===== config.mk =====
export PLATFORM = asap7
export DESIGN_NAME = countdown_timer_4b
export DESIGN_NICKNAME = d
export VERILOG_FILES = /design/src/rtl/countdown_timer_4b.sv
export SDC_FILE = /design/constraint.sdc
export NUM_CORES = 1
export LEC_CHECK = 0
export BUFFER_PORTS_ARGS = -buffer_cell BUFx4_ASAP7_75t_R
export CAP_MARGIN = 20
export CORE_UTILIZATION = 25
export CORNER = TC
export DETAILED_ROUTE_END_ITERATION = 7
export PLACE_DENSITY = 0.47
export SLEW_MARGIN = 20
export SYNTH_ARGS = -nofsm -noshare
export SYNTH_HDL_FRONTEND = slang
export SYNTH_SLANG_ARGS = --single-unit
export TNS_END_PERCENT = 50

===== constraint.sdc =====
# times in ps, capacitances in fF
create_clock -name clk -period 900 [get_ports clk]
set_input_delay 135 -clock clk [delete_from_list [all_inputs] [get_ports clk]]
set_output_delay 135 -clock clk [all_outputs]
set_load 10 [all_outputs]

===== src/rtl/countdown_timer_4b.sv =====
// 4-bit down-counting timer with a prescaled count step, pause/resume and
// optional auto-reload from a preset captured on load.
module countdown_timer_4b #(
  parameter int TICK_DIV = 50000000
) (
  input  logic       clk,
  input  logic       reset,
  input  logic       load,
  input  logic [3:0] din,
  input  logic       start,
  input  logic       pause,
  input  logic       auto_reload,
  output logic [3:0] Q,
  output logic       tick,
  output logic       done,
  output logic       busy
);

  // state | meaning
  // IDLE  | loaded or reset, waiting for start
  // RUN   | prescaler advancing, Q steps down on each wrap
  // PAUSE | prescaler and Q frozen, waiting for start
  // DONE  | terminal count reached, Q held at 0
  typedef enum logic [1:0] {IDLE, RUN, PAUSE, DONE} state_t;

  localparam int PW = (TICK_DIV > 2) ? $clog2(TICK_DIV) : 1;
  localparam logic [PW-1:0] PRESC_MAX = PW'(TICK_DIV - 1);

  state_t        state;
  logic [3:0]    preset;
  logic [PW-1:0] presc;
  logic          step;

  // Count-step enable: the prescaler is about to wrap while running.
  assign step = (state == RUN) && (presc == PRESC_MAX);
  assign busy = (state == RUN) || (state == PAUSE);

  always_ff @(posedge clk or posedge reset) begin
    if (reset) begin
      state  <= IDLE;
      Q      <= 4'd0;
      preset <= 4'd0;
      presc  <= '0;
      tick   <= 1'b0;
      done   <= 1'b0;
    end else begin
      tick <= 1'b0;
      done <= 1'b0;
      if (load) begin
        Q      <= din;
        preset <= din;
        presc  <= '0;
        state  <= IDLE;
      end else begin
        case (state)
          IDLE: begin
            presc <= '0;
            if (start) begin
              if (Q != 4'd0) begin
                state <= RUN;
              end else begin
                state <= DONE;
                done  <= 1'b1;
              end
            end
          end
          RUN: begin
            presc <= step ? '0 : presc + 1'b1;
            // A step on the same edge as pause still takes effect before pausing.
            if (step) begin
              tick <= 1'b1;
              if (Q == 4'd1) begin
                done <= 1'b1;
                if (auto_reload && (preset != 4'd0)) begin
                  Q     <= preset;
                  state <= pause ? PAUSE : RUN;
                end else begin
                  Q     <= 4'd0;
                  state <= DONE;
                end
              end else begin
                Q     <= Q - 4'd1;
                state <= pause ? PAUSE : RUN;
              end
            end else if (pause) begin
              state <= PAUSE;
            end
          end
          PAUSE: begin
            if (start) state <= RUN;
          end
          DONE: begin
            presc <= '0;
            Q     <= 4'd0;
            if (start) begin
              if (preset != 4'd0) begin
                Q     <= preset;
                state <= RUN;
              end else begin
                done <= 1'b1;
              end
            end
          end
          default: state <= IDLE;
        endcase
      end
    end
  end

endmodule


===== asap7_excerpts/config.mk =====
# From asap7/config.mk (excerpt)
# The design's config.mk overrides what is set with ?=.
export DONT_USE_CELLS          = *x1p*_ASAP7* *xp*_ASAP7*
export DONT_USE_CELLS          += SDF* ICG*
export MIN_ROUTING_LAYER       ?= M2
export MIN_CLK_ROUTING_LAYER   ?= M4
export MAX_ROUTING_LAYER       ?= M7

===== asap7_excerpts/tech.lef =====
# From asap7/lef/asap7_tech_1x_201209.lef (excerpt)
LAYER M1
  TYPE ROUTING ;
  DIRECTION VERTICAL ;
  PITCH 0.036 ;
  WIDTH 0.018 ;
END M1
LAYER M2
  TYPE ROUTING ;
  DIRECTION HORIZONTAL ;
  WIDTH 0.018 ;
  PITCH 0.045 0.036 ;
END M2
LAYER M3
  TYPE ROUTING ;
  DIRECTION VERTICAL ;
  PITCH 0.036 ;
  WIDTH 0.018 ;
END M3
LAYER M4
  TYPE ROUTING ;
  DIRECTION HORIZONTAL ;
  PITCH 0.048 ;
  WIDTH 0.024 ;
END M4
LAYER M5
  TYPE ROUTING ;
  DIRECTION VERTICAL ;
  PITCH 0.048 ;
  WIDTH 0.024 ;
END M5
LAYER M6
  TYPE ROUTING ;
  DIRECTION HORIZONTAL ;
  PITCH 0.064 ;
  WIDTH 0.032 ;
END M6
LAYER M7
  TYPE ROUTING ;
  DIRECTION VERTICAL ;
  PITCH 0.064 ;
  WIDTH 0.032 ;
  TYPE ROUTING ;
  DIRECTION VERTICAL ;
END M7
# From asap7/lef/asap7sc7p5t_28_R_1x_220121a.lef (excerpt)
SITE asap7sc7p5t
  CLASS CORE ;
  SIZE 0.054 BY 0.270 ;
END asap7sc7p5t

===== asap7_excerpts/setRC.tcl =====
# From asap7/setRC.tcl (excerpt)
# kohm/um and fF/um, for estimates until the routed wires are extracted.
set_layer_rc -layer M2 -resistance 4.62311E-02 -capacitance 1.84542E-01
set_layer_rc -layer M3 -resistance 3.63251E-02 -capacitance 1.53955E-01
set_layer_rc -layer M4 -resistance 2.03083E-02 -capacitance 1.89434E-01
set_layer_rc -layer M5 -resistance 1.93005E-02 -capacitance 1.71593E-01
set_layer_rc -layer M6 -resistance 1.18619E-02 -capacitance 1.76146E-01
set_layer_rc -layer M7 -resistance 1.25311E-02 -capacitance 1.47030E-01
set_wire_rc -signal -resistance 3.23151E-02 -capacitance 1.73323E-01
set_wire_rc -clock -resistance 5.13971E-02 -capacitance 1.44549E-01

===== asap7_excerpts/cells.lib =====
/* Excerpt of the cell library that the flow read, with its values unchanged. It holds, for a
   selection of cell families, the type with the most total area after synthesis (run 1). It also
   covers part of the worst setup path after layout (run 1). Some of that path's arcs have their
   delay table, in full. Of an arc's conditions, only those that set its delay on the path are kept.
   All files have the units and conditions of the first. Other cells, attributes and tables are
   omitted. */
/* asap7/lib/NLDM/asap7sc7p5t_AO_RVT_TT_nldm_211120.lib.gz */
library (asap7sc7p5t_AO_RVT_TT_nldm_211120) {
  delay_model : table_lookup;
  capacitive_load_unit (1,ff);
  leakage_power_unit : "1pW";
  time_unit : "1ps";
  voltage_unit : "1V";
  nom_temperature : 25;
  nom_voltage : 0.7;
  operating_conditions (PVT_0P7V_25C) {
    process : 1;
    temperature : 25;
    voltage : 0.7;
  }
  lu_table_template (delay_template_7x7_x1) {
    variable_1 : input_net_transition;
    variable_2 : total_output_net_capacitance;
  }
  cell (AO21x1_ASAP7_75t_R) {
    area : 0.08748;
    pin (Y) {
      direction : output;
      function : "(A1 * A2) + (B)";
      timing () {
        related_pin : "B";
        timing_sense : positive_unate;
        timing_type : combinational;
        when : "(!A1 * A2)";
        cell_rise (delay_template_7x7_x1) {
          index_1 ("5, 10, 20, 40, 80, 160, 320");
          index_2 ("0.72, 1.44, 2.88, 5.76, 11.52, 23.04, 46.08");
          values ( \
            "13.7514, 16.8361, 22.6744, 34.1131, 56.8478, 102.229, 192.947", \
            "15.5146, 18.6053, 24.4576, 35.9069, 58.6537, 104.035, 194.757", \
            "18.483, 21.5831, 27.4473, 38.9215, 61.6826, 107.088, 197.803", \
            "22.6296, 25.7789, 31.7062, 43.225, 65.9805, 111.4, 202.116", \
            "28.2606, 31.4882, 37.377, 48.9099, 71.7842, 117.224, 207.939", \
            "35.554, 38.9825, 44.9759, 56.4801, 79.2972, 124.937, 215.767", \
            "44.4972, 48.3504, 54.6345, 66.1689, 88.9844, 134.457, 225.524" \
          );
        }
      }
    }
    pin (A1) {
      direction : input;
      capacitance : 0.556025;
    }
    pin (A2) {
      direction : input;
      capacitance : 0.57002;
    }
    pin (B) {
      direction : input;
      capacitance : 0.570737;
    }
  }
}
/* asap7/lib/NLDM/asap7sc7p5t_INVBUF_RVT_TT_nldm_220122.lib.gz */
library (asap7sc7p5t_INVBUF_RVT_TT_nldm_211120) {
  lu_table_template (delay_template_7x7_x1) {
    variable_1 : input_net_transition;
    variable_2 : total_output_net_capacitance;
  }
  cell (BUFx4_ASAP7_75t_R) {
    area : 0.10206;
    pin (Y) {
      direction : output;
      function : "A";
      timing () {
        related_pin : "A";
        timing_sense : positive_unate;
        timing_type : combinational;
        cell_fall (delay_template_7x7_x1) {
          index_1 ("5, 10, 20, 40, 80, 160, 320");
          index_2 ("2.88, 5.76, 11.52, 23.04, 46.08, 92.16, 184.32");
          values ( \
            "26.2343, 29.8807, 35.8191, 46.0612, 65.2762, 102.994, 178.149", \
            "27.8941, 31.5193, 37.4587, 47.7371, 66.9636, 104.715, 179.896", \
            "31.4725, 35.1102, 41.0524, 51.3385, 70.5737, 108.308, 183.491", \
            "38.9116, 42.5448, 48.4766, 58.6905, 77.8623, 115.406, 190.55", \
            "50.9699, 54.8296, 60.9802, 71.3553, 90.5755, 128.231, 203.381", \
            "67.451, 71.7564, 78.3801, 89.2315, 108.58, 146.122, 221.033", \
            "89.6679, 94.5543, 101.947, 113.531, 133.21, 170.792, 245.969" \
          );
        }
      }
    }
    pin (A) {
      direction : input;
      capacitance : 0.538751;
    }
  }
  cell (INVx1_ASAP7_75t_R) {
    area : 0.04374;
    pin (Y) {
      direction : output;
      function : "!A";
      timing () {
        related_pin : "A";
        timing_sense : negative_unate;
        timing_type : combinational;
        cell_rise (delay_template_7x7_x1) {
          index_1 ("5, 10, 20, 40, 80, 160, 320");
          index_2 ("0.72, 1.44, 2.88, 5.76, 11.52, 23.04, 46.08");
          values ( \
            "6.90715, 9.84125, 15.5755, 26.9756, 49.6911, 95.0852, 185.841", \
            "8.69936, 11.6159, 17.3129, 28.738, 51.4415, 96.774, 187.526", \
            "11.5932, 15.2686, 21.1646, 32.4575, 55.0418, 100.506, 191.151", \
            "15.6899, 20.6986, 28.2361, 39.9619, 62.513, 107.798, 198.791", \
            "21.0838, 28.1233, 38.7407, 54.3196, 77.9532, 123.03, 213.516", \
            "28.5652, 38.3047, 53.061, 74.7708, 106.1, 154.007, 243.749", \
            "38.8422, 52.0426, 72.259, 102.852, 146.785, 210.057, 305.864" \
          );
        }
      }
    }
    pin (A) {
      direction : input;
      capacitance : 0.619928;
    }
  }
}
/* asap7/lib/NLDM/asap7sc7p5t_OA_RVT_TT_nldm_211120.lib.gz */
library (asap7sc7p5t_OA_RVT_TT_nldm_211120) {
  cell (OAI21x1_ASAP7_75t_R) {
    area : 0.11664;
    leakage_power () {
      value : 140.085;
    }
    pin (Y) {
      direction : output;
      function : "(!A1 * !A2) + (!B)";
    }
    pin (A1) {
      direction : input;
      capacitance : 1.1124;
    }
    pin (A2) {
      direction : input;
      capacitance : 0.952497;
    }
    pin (B) {
      direction : input;
      capacitance : 1.25069;
    }
  }
}
/* asap7/lib/NLDM/asap7sc7p5t_SEQ_RVT_TT_nldm_220123.lib */
library (asap7sc7p5t_SEQ_RVT_TT_nldm_220123) {
  cell (DFFASRHQNx1_ASAP7_75t_R) {
    area : 0.37908;
    leakage_power () {
      value : 288.555;
    }
    pin (QN) {
      direction : output;
      function : "IQN";
    }
    pin (CLK) {
      direction : input;
      capacitance : 0.462899;
    }
    pin (D) {
      direction : input;
      capacitance : 0.561679;
    }
    pin (RESETN) {
      direction : input;
      capacitance : 0.73979;
    }
    pin (SETN) {
      direction : input;
      capacitance : 1.07945;
    }
    ff (IQN,IQNN) {
      clear : "!SETN";
      clocked_on : "CLK";
      next_state : "!D";
      preset : "!RESETN";
    }
  }
}
/* asap7/lib/NLDM/asap7sc7p5t_SIMPLE_RVT_TT_nldm_211120.lib.gz */
library (asap7sc7p5t_SIMPLE_RVT_TT_nldm_211120) {
  cell (AND3x1_ASAP7_75t_R) {
    area : 0.08748;
    leakage_power () {
      value : 100.76;
    }
    pin (Y) {
      direction : output;
      function : "(A * B * C)";
    }
    pin (A) {
      direction : input;
      capacitance : 0.589755;
    }
    pin (B) {
      direction : input;
      capacitance : 0.553015;
    }
    pin (C) {
      direction : input;
      capacitance : 0.55229;
    }
  }
  cell (NAND2x1_ASAP7_75t_R) {
    area : 0.08748;
    leakage_power () {
      value : 91.2355;
    }
    pin (Y) {
      direction : output;
      function : "(!A) + (!B)";
    }
    pin (A) {
      direction : input;
      capacitance : 0.990183;
    }
    pin (B) {
      direction : input;
      capacitance : 0.990331;
    }
  }
  cell (OR3x1_ASAP7_75t_R) {
    area : 0.08748;
    leakage_power () {
      value : 98.7865;
    }
    pin (Y) {
      direction : output;
      function : "(A) + (B) + (C)";
    }
    pin (A) {
      direction : input;
      capacitance : 0.591509;
    }
    pin (B) {
      direction : input;
      capacitance : 0.553062;
    }
    pin (C) {
      direction : input;
      capacitance : 0.553348;
    }
  }
}

== Yosys cells after proc, flatten, opt, wreduce, memory -nomap -nowiden ==
Index checks and enable logic that the tools add are counted.
Word-level totals
  input bits: 10
  output and inout port bits: 7
  logic and storage cells: 63
  bits in registers: 38
Operators by class
  reduce and logical (&&, ||, !) cells: 11
  equal/unequal tests: 11
  add/subtract/negate cells: 2
  multiplexer cells: 33
Operators by type and width (count)
  $mux 26: 2
  $pmux 26 s2: 1
  $add 26x1->26 const B: 1
  $eq 26x26->1 const B: 1
  $mux 4: 6
  $mux 2: 11
  $ne 3x3->1 const B: 5
  $mux 1: 10
  $pmux 2 s4: 1
  $pmux 4 s2: 1
  $reduce_bool 4->1: 2
  $reduce_bool 3->1: 2
  $reduce_and 5->1: 1
  $eq 2x2->1 const B: 2
  $eq 4x1->1 const B: 1
  $ne 4x4->1 const B: 1
  $sub 4x1->4 const B: 1
  $pmux 1 s3: 1
  $eq 2x1->1 const B: 1
  $logic_and 1x1->1: 2
  $logic_not 2->1: 1
  $reduce_and 2->1: 1
  $reduce_or 2->1: 1
  $logic_or 1x1->1: 1

== Longest topological paths before layout ==
Gate-level depths: netlist (run 1).
  word-level depth: 7
  depth in mapped cells: 7
  mapped depth without buffers: 5

== Worst setup path before layout (run 1) ==
Ideal clock, no wire load.
  path type: reg-to-output
  from: register state[0]
  to: output port busy
  buffers on the path: 1
  stages on the path, launching flop included: 5
  arrival time: 193.9 ps
  setup slack: 571.1 ps
  data required time: 765.0 ps
  cell sequence: DFFASRHQNx1 > BUFx2 > INVx1 > AND2x2 > OR2x2
On the way
  cells in the longest elaborated chain, start to end: 2
  elaborated cells between the ends (all ways): 3
  those cells by class: 2 x eq/ne; 1 x reduce/logical
Ends and longest elaborated chain
  start, declared: line 29  | state_t state;
  start signal, assigned: line 76  | state <= pause ? PAUSE : RUN;
  start signal, assigned: line 83  | state <= pause ? PAUSE : RUN;
  $eq 2x1->1 or $eq 2x2->1 (tied branches): line 36  | assign busy = (state == RUN) || (state == PAUSE);
  $logic_or 1x1->1 (*): line 36
  end, declared: line 16  | output logic busy
Every way passes the cells marked *; elsewhere a longest branch is shown, timed or not.

== Final worst setup path (run 1) ==
  from: input port load
  to: register presc[9]
On the way
  cells in the longest elaborated chain, start to end: 1
  elaborated cells between the ends (all ways): 2
  those cells by class: 1 x mux; 1 x reduce/logical
Ends and longest elaborated chain
  start, declared: line 8  | input logic load,
  $reduce_bool 3->1 (no line) or $mux 26 (tied branches)
  end signal, assigned: line 68  | presc <= step ? '0 : presc + 1'b1;
  end, declared: line 31  | logic [PW-1:0] presc;
Several ways; a longest one is shown, not always the timed one.
A chain may end at the register's enable or synchronous reset.

== The excerpt's cells in the synthesized netlist (run 1) ==
Cells by type
  DFFASRHQNx1: count 38, area of all instances 14.405 um2
  AND3x1: count 22, area of all instances 1.925 um2
  OR3x1: count 19, area of all instances 1.662 um2
  NAND2x1: count 15, area of all instances 1.312 um2
  OAI21x1: count 11, area of all instances 1.283 um2
  INVx1: count 26, area of all instances 1.137 um2
  AO21x1: count 10, area of all instances 0.875 um2
  other types (24): count 105, area of all instances 11.970 um2
  all cells: count 246, area of all instances 34.569 um2

== Cell delays on the worst setup path of the routed design (run 1) ==
Extracted parasitics: loads include the wires, and delays are computed at the effective capacitance, not at the whole load.
Launch
  path type: input-to-reg
  arrival at the input port: 135.0 ps
Arcs
  BUFx4: pins A -> Y, edges fall -> fall, input wire delay 0.0 ps, input transition 0.2 ps, load 11.52 fF, arc delay 33.0 ps, output arrival 168.0 ps
  INVx1: pins A -> Y, edges fall -> rise, input wire delay 1.7 ps, input transition 29.7 ps, load 11.10 fF, arc delay 55.2 ps, output arrival 224.9 ps
  AND3x1: pins A -> Y, edges rise -> rise, input wire delay 3.2 ps, input transition 107.0 ps, load 17.72 fF, arc delay 109.0 ps, output arrival 337.2 ps
  AO21x1: pins B -> Y, edges rise -> rise, input wire delay 1.8 ps, input transition 169.2 ps, load 16.12 fF, arc delay 96.4 ps, output arrival 435.4 ps
  AND3x1: pins A -> Y, edges rise -> rise, input wire delay 4.1 ps, input transition 153.5 ps, load 0.78 fF, arc delay 46.4 ps, output arrival 485.9 ps
End of the path
  arrival time: 486.0 ps
  data required time: 937.1 ps
  setup slack: 451.1 ps

==> results of run 1 <==
-- stage by stage --
stage,worst slack [ps],util [%],std cells
final,451,29.7,381
after floorplan,571,-,283
after global routing,440,29.7,381
after detailed placement,393,29.0,374
after CTS,453,29.7,381
after global placement,395,29.0,374
-- metal layers --
metal | vias up | GRT usage (%) | part of all wire [%]
M7 | - | 0 | 0
M5 | 0 | 1.08 | 1.5
M3 | 126 | 8.89 | 48
M1 | 940 | - | -
M2 | 1452 | 11.6 | 42
M6 | 0 | 0 | 0
M4 | 13 | 1.43 | 8.0
-- flip-flops by register name, summed over array words and instances, names as in the netlist --
signal and cells:
tick 1, Q 4, presc 26, state 2, preset 4, done 1
-- cells in the final DEF, fill, tap and decap left out, drive strengths merged, types with 6 or more instances in the layout --
cell type	netlist	layout
AND2	12	12
AND3	22	22
AO21	10	10
BUF	12	24
DFFASRHQN	38	38
INV	26	26
NAND2	15	15
OA21	9	9
OA211	9	9
OAI21	11	11
OR2	8	8
OR3	19	19
OR4	12	12
TIEHI	1	38
XOR2	6	6
-- kinds of logic after synthesis --
kind of cell    after synthesis  synth area share (%)
buf+inv                      38                  6.12
flops                        38                  41.7
compound gates               57                  20.5
simple gates                105                  28.4
other cells                   1                 0.127
xor+xnor                      7                  3.25
-- how the worst max path moves through the flow --
| stage | start | end |
|---|---|---|
| after global placement | load | presc[4] |
| after global routing | load | presc[9] |
| after detailed placement | load | presc[4] |
| final | load | presc[9] |
| after CTS | load | presc[4] |
| after floorplan | state[0] | busy |
-- cell type report --
class | instances | area [µm²]
Fill cell | 651 | 95.7
Clock buffer | 7 | 0.919
Sequential cell | 38 | 14.4
Timing Repair Buffer | 17 | 1.72
Tie cell | 38 | 1.66
Tap cell | 86 | 2.51
Inverter | 26 | 1.14
Multi-Input combinational cell | 169 | 18.0
-- power by group through the flow --
stage	Combinational (mW)	Clock (mW)	Sequential (mW)
3_5_place_dp	0.0509	0	0.0427
4_1_cts	0.0511	0.0370	0.0417
5_1_grt	0.0532	0.0386	0.0421
3_3_place_gp	0.0511	0	0.0428
6_report	0.0510	0.0363	0.0418
2_1_floorplan	0.0466	0	0.0394
-- critical path: cells and delay by family --
family	cells	cell delay (ps)
compound gates	1	96
buf+inv	2	88
simple gates	2	155
==> results.txt, run 1 <==
status -> finished clean
fraction of layout cells with a size suffix above 1 -> 25.4%
Chip Width -> 13.8 µm
M3 wire length -> 344 µm
hold path startpoint -> presc[13]
H-tree levels -> 2
Sw Share -> 40.8%
core footprint -> 136 µm²
routed wire length -> 711 µm
row count -> 43
Reg power frac -> 32.4%
Max Clock Freq -> 2230 MHz
post-synthesis cell type count -> 31
CP max stage delay -> 109 ps
fin area -> 40.4 µm²
Slew Limit Fails -> 0
ys flop type -> DFFASRHQNx1
cells resized by post-CTS repair -> 0
Yosys top cell by area -> DFFASRHQNx1
Hold Worst Slack -> 74.4 ps
min Tclk post-route -> 449 ps
# Max-Cap Violations -> 0
Total Power -> 129 µW
final setup fails -> 0
top-count cell post-synth -> DFFASRHQNx1
synthesis-to-finish area growth -> 16.7%
# hold bufs at CTS -> 0
final hold violations -> 0
largest net degree at the start of global routing -> 39
die area -> 189 µm²
CTS tree -> built
1st-iter DRT viols -> 71
Worst Clk Skew -> 4.80 ps
M2 Routed Length -> 298 µm
Commonest cells post-synth -> DFFASRHQNx1, INVx1, AND3x1
wire length of the first global-routing pass -> 1150 µm
Post-CTS Setup Inserts -> 0
Crit. End Element -> register
Synth Area per Inst -> 0.141 µm²
CTS buffer count -> 5
power per cell area -> 3200 nW/µm²
crit-path cells -> BUFx4, INVx1, AND3x1, AO21x1, AND3x1
worst slew pin tran -> 170 ps
critical path data arrival time -> 486 ps
vias per std cell -> 6.64
startpoint types -> primary input
post-DR wirelength/cell -> 1.87 µm
worst skew pair latency -> 57 ps
reg-to-reg startpoint -> presc[0]
Critical Path RT -> 937 ps
R2R cell count -> 5
placed cell areas -> 39.4 µm²
DRT Pass-1 Iters -> 3
Setup CP Type -> in -> reg
number of I/O pins -> 17
Sw Pwr -> 52.6 µW
IO buf count -> 16
Reg-to-Reg End -> presc[8]
FF-to-FF setup slack -> 456 ps
DP Wirelength -> 492 µm
final net count -> 305
# diodes -> 0
internal power -> 76.4 µW
hold depth -> 2
number of synthesized register bits -> 38
worst min path class -> reg -> reg
Netlist Area Pre-Place -> 34.6 µm²
DRT antenna net count -> 0
top post-synthesis cells by area -> DFFASRHQNx1, AND3x1, OR3x1
post-synthesis instance total -> 246
Crit Path Max Fanout -> 22
clock network fraction of total power -> 28.1%
Remaining DRCs -> 0
RSZ-0062 raised after global routing -> false
Routed M4 length -> 57 µm
clock slew at reported path FFs -> 24 ps
slowest CP cell -> AND3x1
clock root buffer -> BUFx4
synth warn -> 1
FFs w/ async S/R, synth -> 100%
Die Height -> 13.8 µm
Max VDD drop -> 0.868 mV
Comb pwr share -> 39.5%
CTS Buffer Depth -> 2
total number of vias -> 2531
top cell type's share of synthesized area -> 41.7%
register area share after synthesis -> 41.7%
max_slew headroom -> 47.0%
CTS sink count -> 38
Starting Density -> 25.4%
Global Route Usage Sum -> 4.71%
Placer Congestion -> 0.515
hold endpoint -> presc[13]
Final Cycle Share -> 49.9%
overflow left after global routing -> 0
Crit path top cell by count -> AND3x1
Pleak -> 26.3 nW
post-route setup TNS -> 0 ps
vias in the first global route -> 2266
Power figures use the tool's default switching activity.
==> run 2: changes to the inputs <==
==> constraint.sdc (replaced) <==
# times in ps, capacitances in fF
create_clock -name clk -period 450 [get_ports clk]
set_input_delay 67.5 -clock clk [delete_from_list [all_inputs] [get_ports clk]]
set_output_delay 67.5 -clock clk [all_outputs]
set_load 10 [all_outputs]
==> run 2 against run 1 <==
Routed wire length increased by 2.7%. Final area up 1.0%. Clock power grew 100%. Count of clock-buffer cells in the layout unchanged. Sequential power rose by 100%. Final cell count up 1.3%. Largest power group unchanged.
==> results.txt, run 2 (synthesized netlist as in run 1, its figures left out) <==
total number of vias -> 2537 (+0.24%)
Pleak -> 27.0 nW (+2.4%)
Largest register FFs -> 26 (unchanged)
# Max-Cap Violations -> 0 (unchanged)
Critical Path RT -> 503 ps (-434 ps)
max_slew headroom -> 53.0% (+6.0 points)
routed wire length -> 730 µm (+2.7%)
Remaining DRCs -> 0 (unchanged)
DRT antenna net count -> 0 (unchanged)
Max VDD drop -> 1.40 mV (+61%)
vias in the first global route -> 2317 (+2.3%)
critical path data arrival time -> 438 ps (-48 ps)
final hold violations -> 0 (unchanged)
status -> finished clean
Chip Width -> 13.8 µm (unchanged)
cells resized by post-CTS repair -> 0 (unchanged)
CTS buffer count -> 5 (unchanged)
Crit Path Max Fanout -> 22 (unchanged)
H-tree levels -> 2 (unchanged)
die area -> 189 µm² (unchanged)
final setup fails -> 0 (unchanged)
pre-CTS setup slack -> 67.5 ps (-326 ps)
startpoint types -> register
Starting Density -> 25.4% (unchanged)
final net count -> 309 (+1.3%)
CTS sink count -> 38 (unchanged)
1st-iter DRT viols -> 69 (-2.8%)
min Tclk post-route -> 385 ps
Placer Congestion -> 0.521 (+1.2%)
Die Height -> 13.8 µm (unchanged)
M2 Routed Length -> 313 µm (+5.0%)
CTS tree -> built
row count -> 43 (unchanged)
most frequent cells in the layout -> DFFASRHQNx1, TIEHIx1, INVx1
# diodes -> 0 (unchanged)
Global Route Usage Sum -> 4.68% (-0.030 points)
# hold bufs at CTS -> 0 (unchanged)
Post-CTS Setup Inserts -> 0 (unchanged)
Fillers -> 644 (-1.1%)
fraction of layout cells with a size suffix above 1 -> 26.7% (+1.2 points)
Max Clock Freq -> 2600 MHz
Largest regs -> presc: 26 flops, Q: 4 flops, preset: 4 flops
post-DR wirelength/cell -> 1.89 µm (+1.3%)
Final Cycle Share -> 85.6%
vias per std cell -> 6.57 (-1.1%)
core footprint -> 136 µm² (unchanged)
CTS Buffer Depth -> 2 (unchanged)
Most flops, register -> presc
clock slew at reported path FFs -> 25 ps (about the same)
Worst Clk Skew -> 4.16 ps (-0.641 ps)
IO buf count -> 16 (unchanged)
RSZ-0062 raised after global routing -> false
final worst setup slack -> 65.0 ps (-386 ps)
post-route setup TNS -> 0 ps (unchanged)
power per cell area -> 6400 nW/µm² (+100%)
overflow left after global routing -> 0 (unchanged)
Total Power -> 261 µW (+100%)
M3 wire length -> 363 µm (+5.5%)
Routed M4 length -> 41 µm (-28%)
worst skew pair latency -> 58 ps (about the same)
synthesis-to-finish area growth -> 17.9%
DP Wirelength -> 507 µm (+3.1%)
wire length of the first global-routing pass -> 1140 µm (-0.87%)
Hold Worst Slack -> 38.2 ps (-36.2 ps)
DRT Pass-1 Iters -> 4 (+1)
number of I/O pins -> 17 (unchanged)
Setup CP Type -> reg -> reg
worst min path class -> in -> reg
Crit. End Element -> register
worst slew pin tran -> 150 ps (-19.1 ps)
largest net degree at the start of global routing -> 39 (unchanged)
Slew Limit Fails -> 0 (unchanged)
clock root buffer -> BUFx4
==> run 2: metrics by stage <==
| stage | cells | util (%) | cell area, µm² |
|---|---|---|---|
| floorplan | 283 | - | 36.2 |
| global placement | 378 | 29.2 | 39.8 |
| detailed placement | 378 | 29.2 | 39.8 |
| CTS | 386 | 30.0 | 40.8 |
| global route | 386 | 30.0 | 40.8 |
| finish | 386 | 30.0 | 40.8 |
==> run 2: power by group <==
group	total [mW]	switching (mW)	internal, mW
clock network	0.0742	0.0363	0.0379
registers	0.0838	0.0121	0.0717
logic	0.103	0.0594	0.0436
total	0.261	0.108	0.153
==> run 2: final timing paths <==
path,to,slack (ps),cells past startpoint,startpoint
worst max register to register,presc[8],65,5,presc[0]
max in group asynchronous,presc[17],365,3,reset
worst max-delay path,presc[8],65,5,presc[0]
worst min-delay path,preset[1],38,2,din[1]
min in group asynchronous,Q[0],58,3,reset
worst min register to register,presc[13],73,2,presc[13]
==> run 2: routing by layer <==
metal  GRT usage (%)  share of wire [%]
M7                 0                  0
M2              11.1                 43
M3              9.22                 50
M5              1.06                1.4
M4              1.39                5.6
M6                 0                  0
==> run 2: area by class of cell <==
type                    instances  area (µm²)  share of cell area [%]
inverters                      26        1.14                    2.79
multi-input cells             169        18.0                    44.2
clock buffers                   7       0.889                    2.18
well taps                      86        2.51                    6.15
clock inverters                 1      0.0875                   0.215
flip-flops and latches         38        14.4                    35.3
repair buffers                 21        2.07                    5.08
tie cells                      38        1.66                    4.08
==> run 2: worst max-delay path, cell delays in order, from the launching register on <==
cell,delay (ps)
DFFASRHQNx1,81
OR5x1,71
OR3x1,47
OR3x1,36
AO21x1,72
OA211x2,72
==> run 3: changes to the inputs <==
--- a/config.mk
+++ b/config.mk
@@ -5,6 +5,7 @@
 export SDC_FILE = /design/constraint.sdc
 export NUM_CORES = 1
 export LEC_CHECK = 0
+export ABC_AREA = 1
 export BUFFER_PORTS_ARGS = -buffer_cell BUFx4_ASAP7_75t_R
 export CAP_MARGIN = 20
 export CORE_UTILIZATION = 25
==> run 3 against run 2 <==
Combinational power grew 81%. Die area rose by 20%. Final area increased by 21%. Synthesized area rose by 23%. Via count up 8.4%. Critical path depth rose by 2. Flip-flop and latch count is the same. Largest power group unchanged.
==> results.txt, run 3 <==
Chip Width -> 15.1 µm (+9.5%)
largest net degree at the start of global routing -> 39 (unchanged)
H-tree levels -> 2 (unchanged)
Final Cycle Share -> 73.6% (-12 points)
DRT antenna net count -> 0 (unchanged)
synthesis-to-finish area growth -> 15.8%
final hold violations -> 0 (unchanged)
status -> finished clean
# Max-Cap Violations -> 0 (unchanged)
Fillers -> 823 (+28%)
number of I/O pins -> 17 (unchanged)
row count -> 48 (+12%)
CTS tree -> built
clock root buffer -> BUFx4
core footprint -> 169 µm² (+24%)
Crit path top cell by count -> INVx2
Synth Area per Inst -> 0.130 µm² (-7.2%)
fin area -> 49.4 µm² (+21%)
max_slew headroom -> 60.8% (+7.8 points)
fraction of layout cells with a size suffix above 1 -> 20.5% (-6.2 points)
min Tclk post-route -> 331 ps (-53.9 ps)
overflow left after global routing -> 0 (unchanged)
post-synthesis instance total -> 327 (+33%)
final net count -> 395 (+28%)
# diodes -> 0 (unchanged)
most frequent cells in the layout -> NOR2x1, NAND2x1, INVx1
worst min path class -> in -> reg
Starting Density -> 25.3% (-0.12 points)
RSZ-0062 raised after global routing -> false
DRT Pass-1 Iters -> 3 (-1)
Max Clock Freq -> 3020 MHz (+16%)
Largest regs -> presc: 26 flops, Q: 4 flops, preset: 4 flops
post-DR wirelength/cell -> 1.72 µm (-9.2%)
CTS buffer count -> 5 (unchanged)
power per cell area -> 7130 nW/µm² (+11%)
startpoint types -> register
1st-iter DRT viols -> 51 (-26%)
Crit Path Max Fanout -> 12 (-45%)
top-count cell post-synth -> NOR2x1
Placer Congestion -> 0.567 (+8.8%)
Crit. End Element -> register
DP Wirelength -> 661 µm (+30%)
worst slew pin tran -> 126 ps (-24.9 ps)
top post-synthesis cells by area -> DFFASRHQNx1, NOR2x1, NAND2x1
placed cell areas -> 48.4 µm² (+22%)
final core occ -> 29.3% (-0.68 points)
ys flop type -> DFFASRHQNx1
clock slew at reported path FFs -> 23 ps (-2 ps)
vias per std cell -> 5.70 (-13%)
number of synthesized register bits -> 38 (unchanged)
final setup fails -> 0 (unchanged)
Netlist Area Pre-Place -> 42.7 µm² (+23%)
Most flops, register -> presc
Max VDD drop -> 1.85 mV (+32%)
# hold bufs at CTS -> 0 (unchanged)
critical path data arrival time -> 369 ps (-69 ps)
CTS sink count -> 38 (unchanged)
Critical Path RT -> 488 ps (-15 ps)
Largest register FFs -> 26 (unchanged)
top cell type's share of synthesized area -> 33.8% (-7.9 points)
register area share after synthesis -> 33.8% (-7.9 points)
FFs w/ async S/R, synth -> 100% (unchanged)
Setup CP Type -> reg -> reg
slowest CP cell -> DFFASRHQNx1
total number of vias -> 2749 (+8.4%)
post-synthesis cell type count -> 31 (unchanged)
CTS Buffer Depth -> 2 (unchanged)
Total Power -> 352 µW (+35%)
crit-path cells -> INVx2, NAND2x1, NOR2x2, INVx2, NAND2x2, INVx2, NOR3x1
CP max stage delay -> 74 ps (-7 ps)
Yosys top cell by area -> DFFASRHQNx1
post-route setup TNS -> 0 ps (unchanged)
Commonest cells post-synth -> NOR2x1, NAND2x1, INVx1
Hold Worst Slack -> 36.3 ps (-1.90 ps)
wire length of the first global-routing pass -> 1340 µm (+17%)
Die Height -> 15.1 µm (+9.5%)
cells resized by post-CTS repair -> 0 (unchanged)
vias in the first global route -> 2646 (+14%)
Post-CTS Setup Inserts -> 0 (unchanged)
die area -> 227 µm² (+20%)
commonest non-fill, non-tap cell in the layout -> NOR2x1
Slew Limit Fails -> 0 (unchanged)
routed wire length -> 828 µm (+13%)
worst skew pair latency -> 57 ps (about the same)
Worst Clk Skew -> 3.50 ps (-0.663 ps)
Pleak -> 32.8 nW (+22%)
Global Route Usage Sum -> 4.70% (+0.025 points)
synth warn -> 1 (unchanged)
Remaining DRCs -> 0 (unchanged)
IO buf count -> 16 (unchanged)
[run 3: cell types whose count changed in the layout (fill, tap and decap cells not counted), sizes merged, moves of 5 or more]
cell	change
OR5	-5
AO32	-5
OA211	-9
OR3	-13
INV	+20
NAND3	+7
OR2	-8
OAI21	+6
NOR3	+5
OR4	-10
NOR2	+53
AOI21	+9
NAND2	+43
[run 3: worst max-delay path: cells and delay by family (launching register included)]
family                 cells  cell delay [ps]
flip-flops                 1               74
AND/OR/NAND/NOR            4              132
buffers and inverters      3               99
[run 3: path summary, 6_finish.rpt]
kind                             end      start  slack (ps)  cells after the start
max in group asynchronous   presc[6]      reset         359                      3
min reg2reg                presc[15]  presc[15]          63                      1
min                        preset[2]     din[2]          36                      2
max                        presc[18]   state[1]         119                      7
min in group asynchronous  presc[14]      reset          55                      3
max reg2reg                presc[18]   state[1]         119                      7
[run 3: through the flow]
stage	worst slack [ps]	cells
4_1_cts	119	482
5_1_grt	102	482
3_5_place_dp	117	474
3_3_place_gp	119	474
2_1_floorplan	146	364
6_report	119	482
[run 3: final cells by class]
cell class | count | area, µm² | area share (%)
tie | 38 | 1.66 | 3.36
clock buffer | 8 | 0.962 | 1.95
inverter | 47 | 2.20 | 4.46
multi-input combinational | 237 | 25.6 | 51.7
sequential | 38 | 14.4 | 29.2
tap | 96 | 2.80 | 5.67
timing repair buffer | 18 | 1.81 | 3.66
[run 3: metal layers]
| metal | track usage [%] | share of wire (%) | vias up | wire [µm] |
|---|---|---|---|---|
| M1 | - | - | 1115 | - |
| M2 | 10.4 | 42 | 1554 | 350 |
| M3 | 9.73 | 51 | 68 | 425 |
| M4 | 1.39 | 4.8 | 12 | 40 |
| M5 | 1.21 | 1.6 | 0 | 13 |
| M6 | 0 | 0 | 0 | 0 |
| M7 | 0 | 0 | - | 0 |
[run 3: power breakdown]
group / internal [mW] / switching [mW] / total [mW]
sequential: 0.0807 / 0.0133 / 0.0940
combinational: 0.0566 / 0.129 / 0.186
clock: 0.0389 / 0.0333 / 0.0722
total: 0.176 / 0.176 / 0.352
[run 3: logic make-up (layout without fill, tap and decap cells)]
group | after synthesis | in the layout | synth area share (%)
other | 1 | 38 | 0.103
buffers and inverters | 51 | 73 | 6.22
and+or+nand+nor | 178 | 178 | 43.1
xor gates and xnor gates | 10 | 10 | 3.76
AOI/OAI and AO/OA | 49 | 49 | 13.0
DFF | 38 | 38 | 33.8
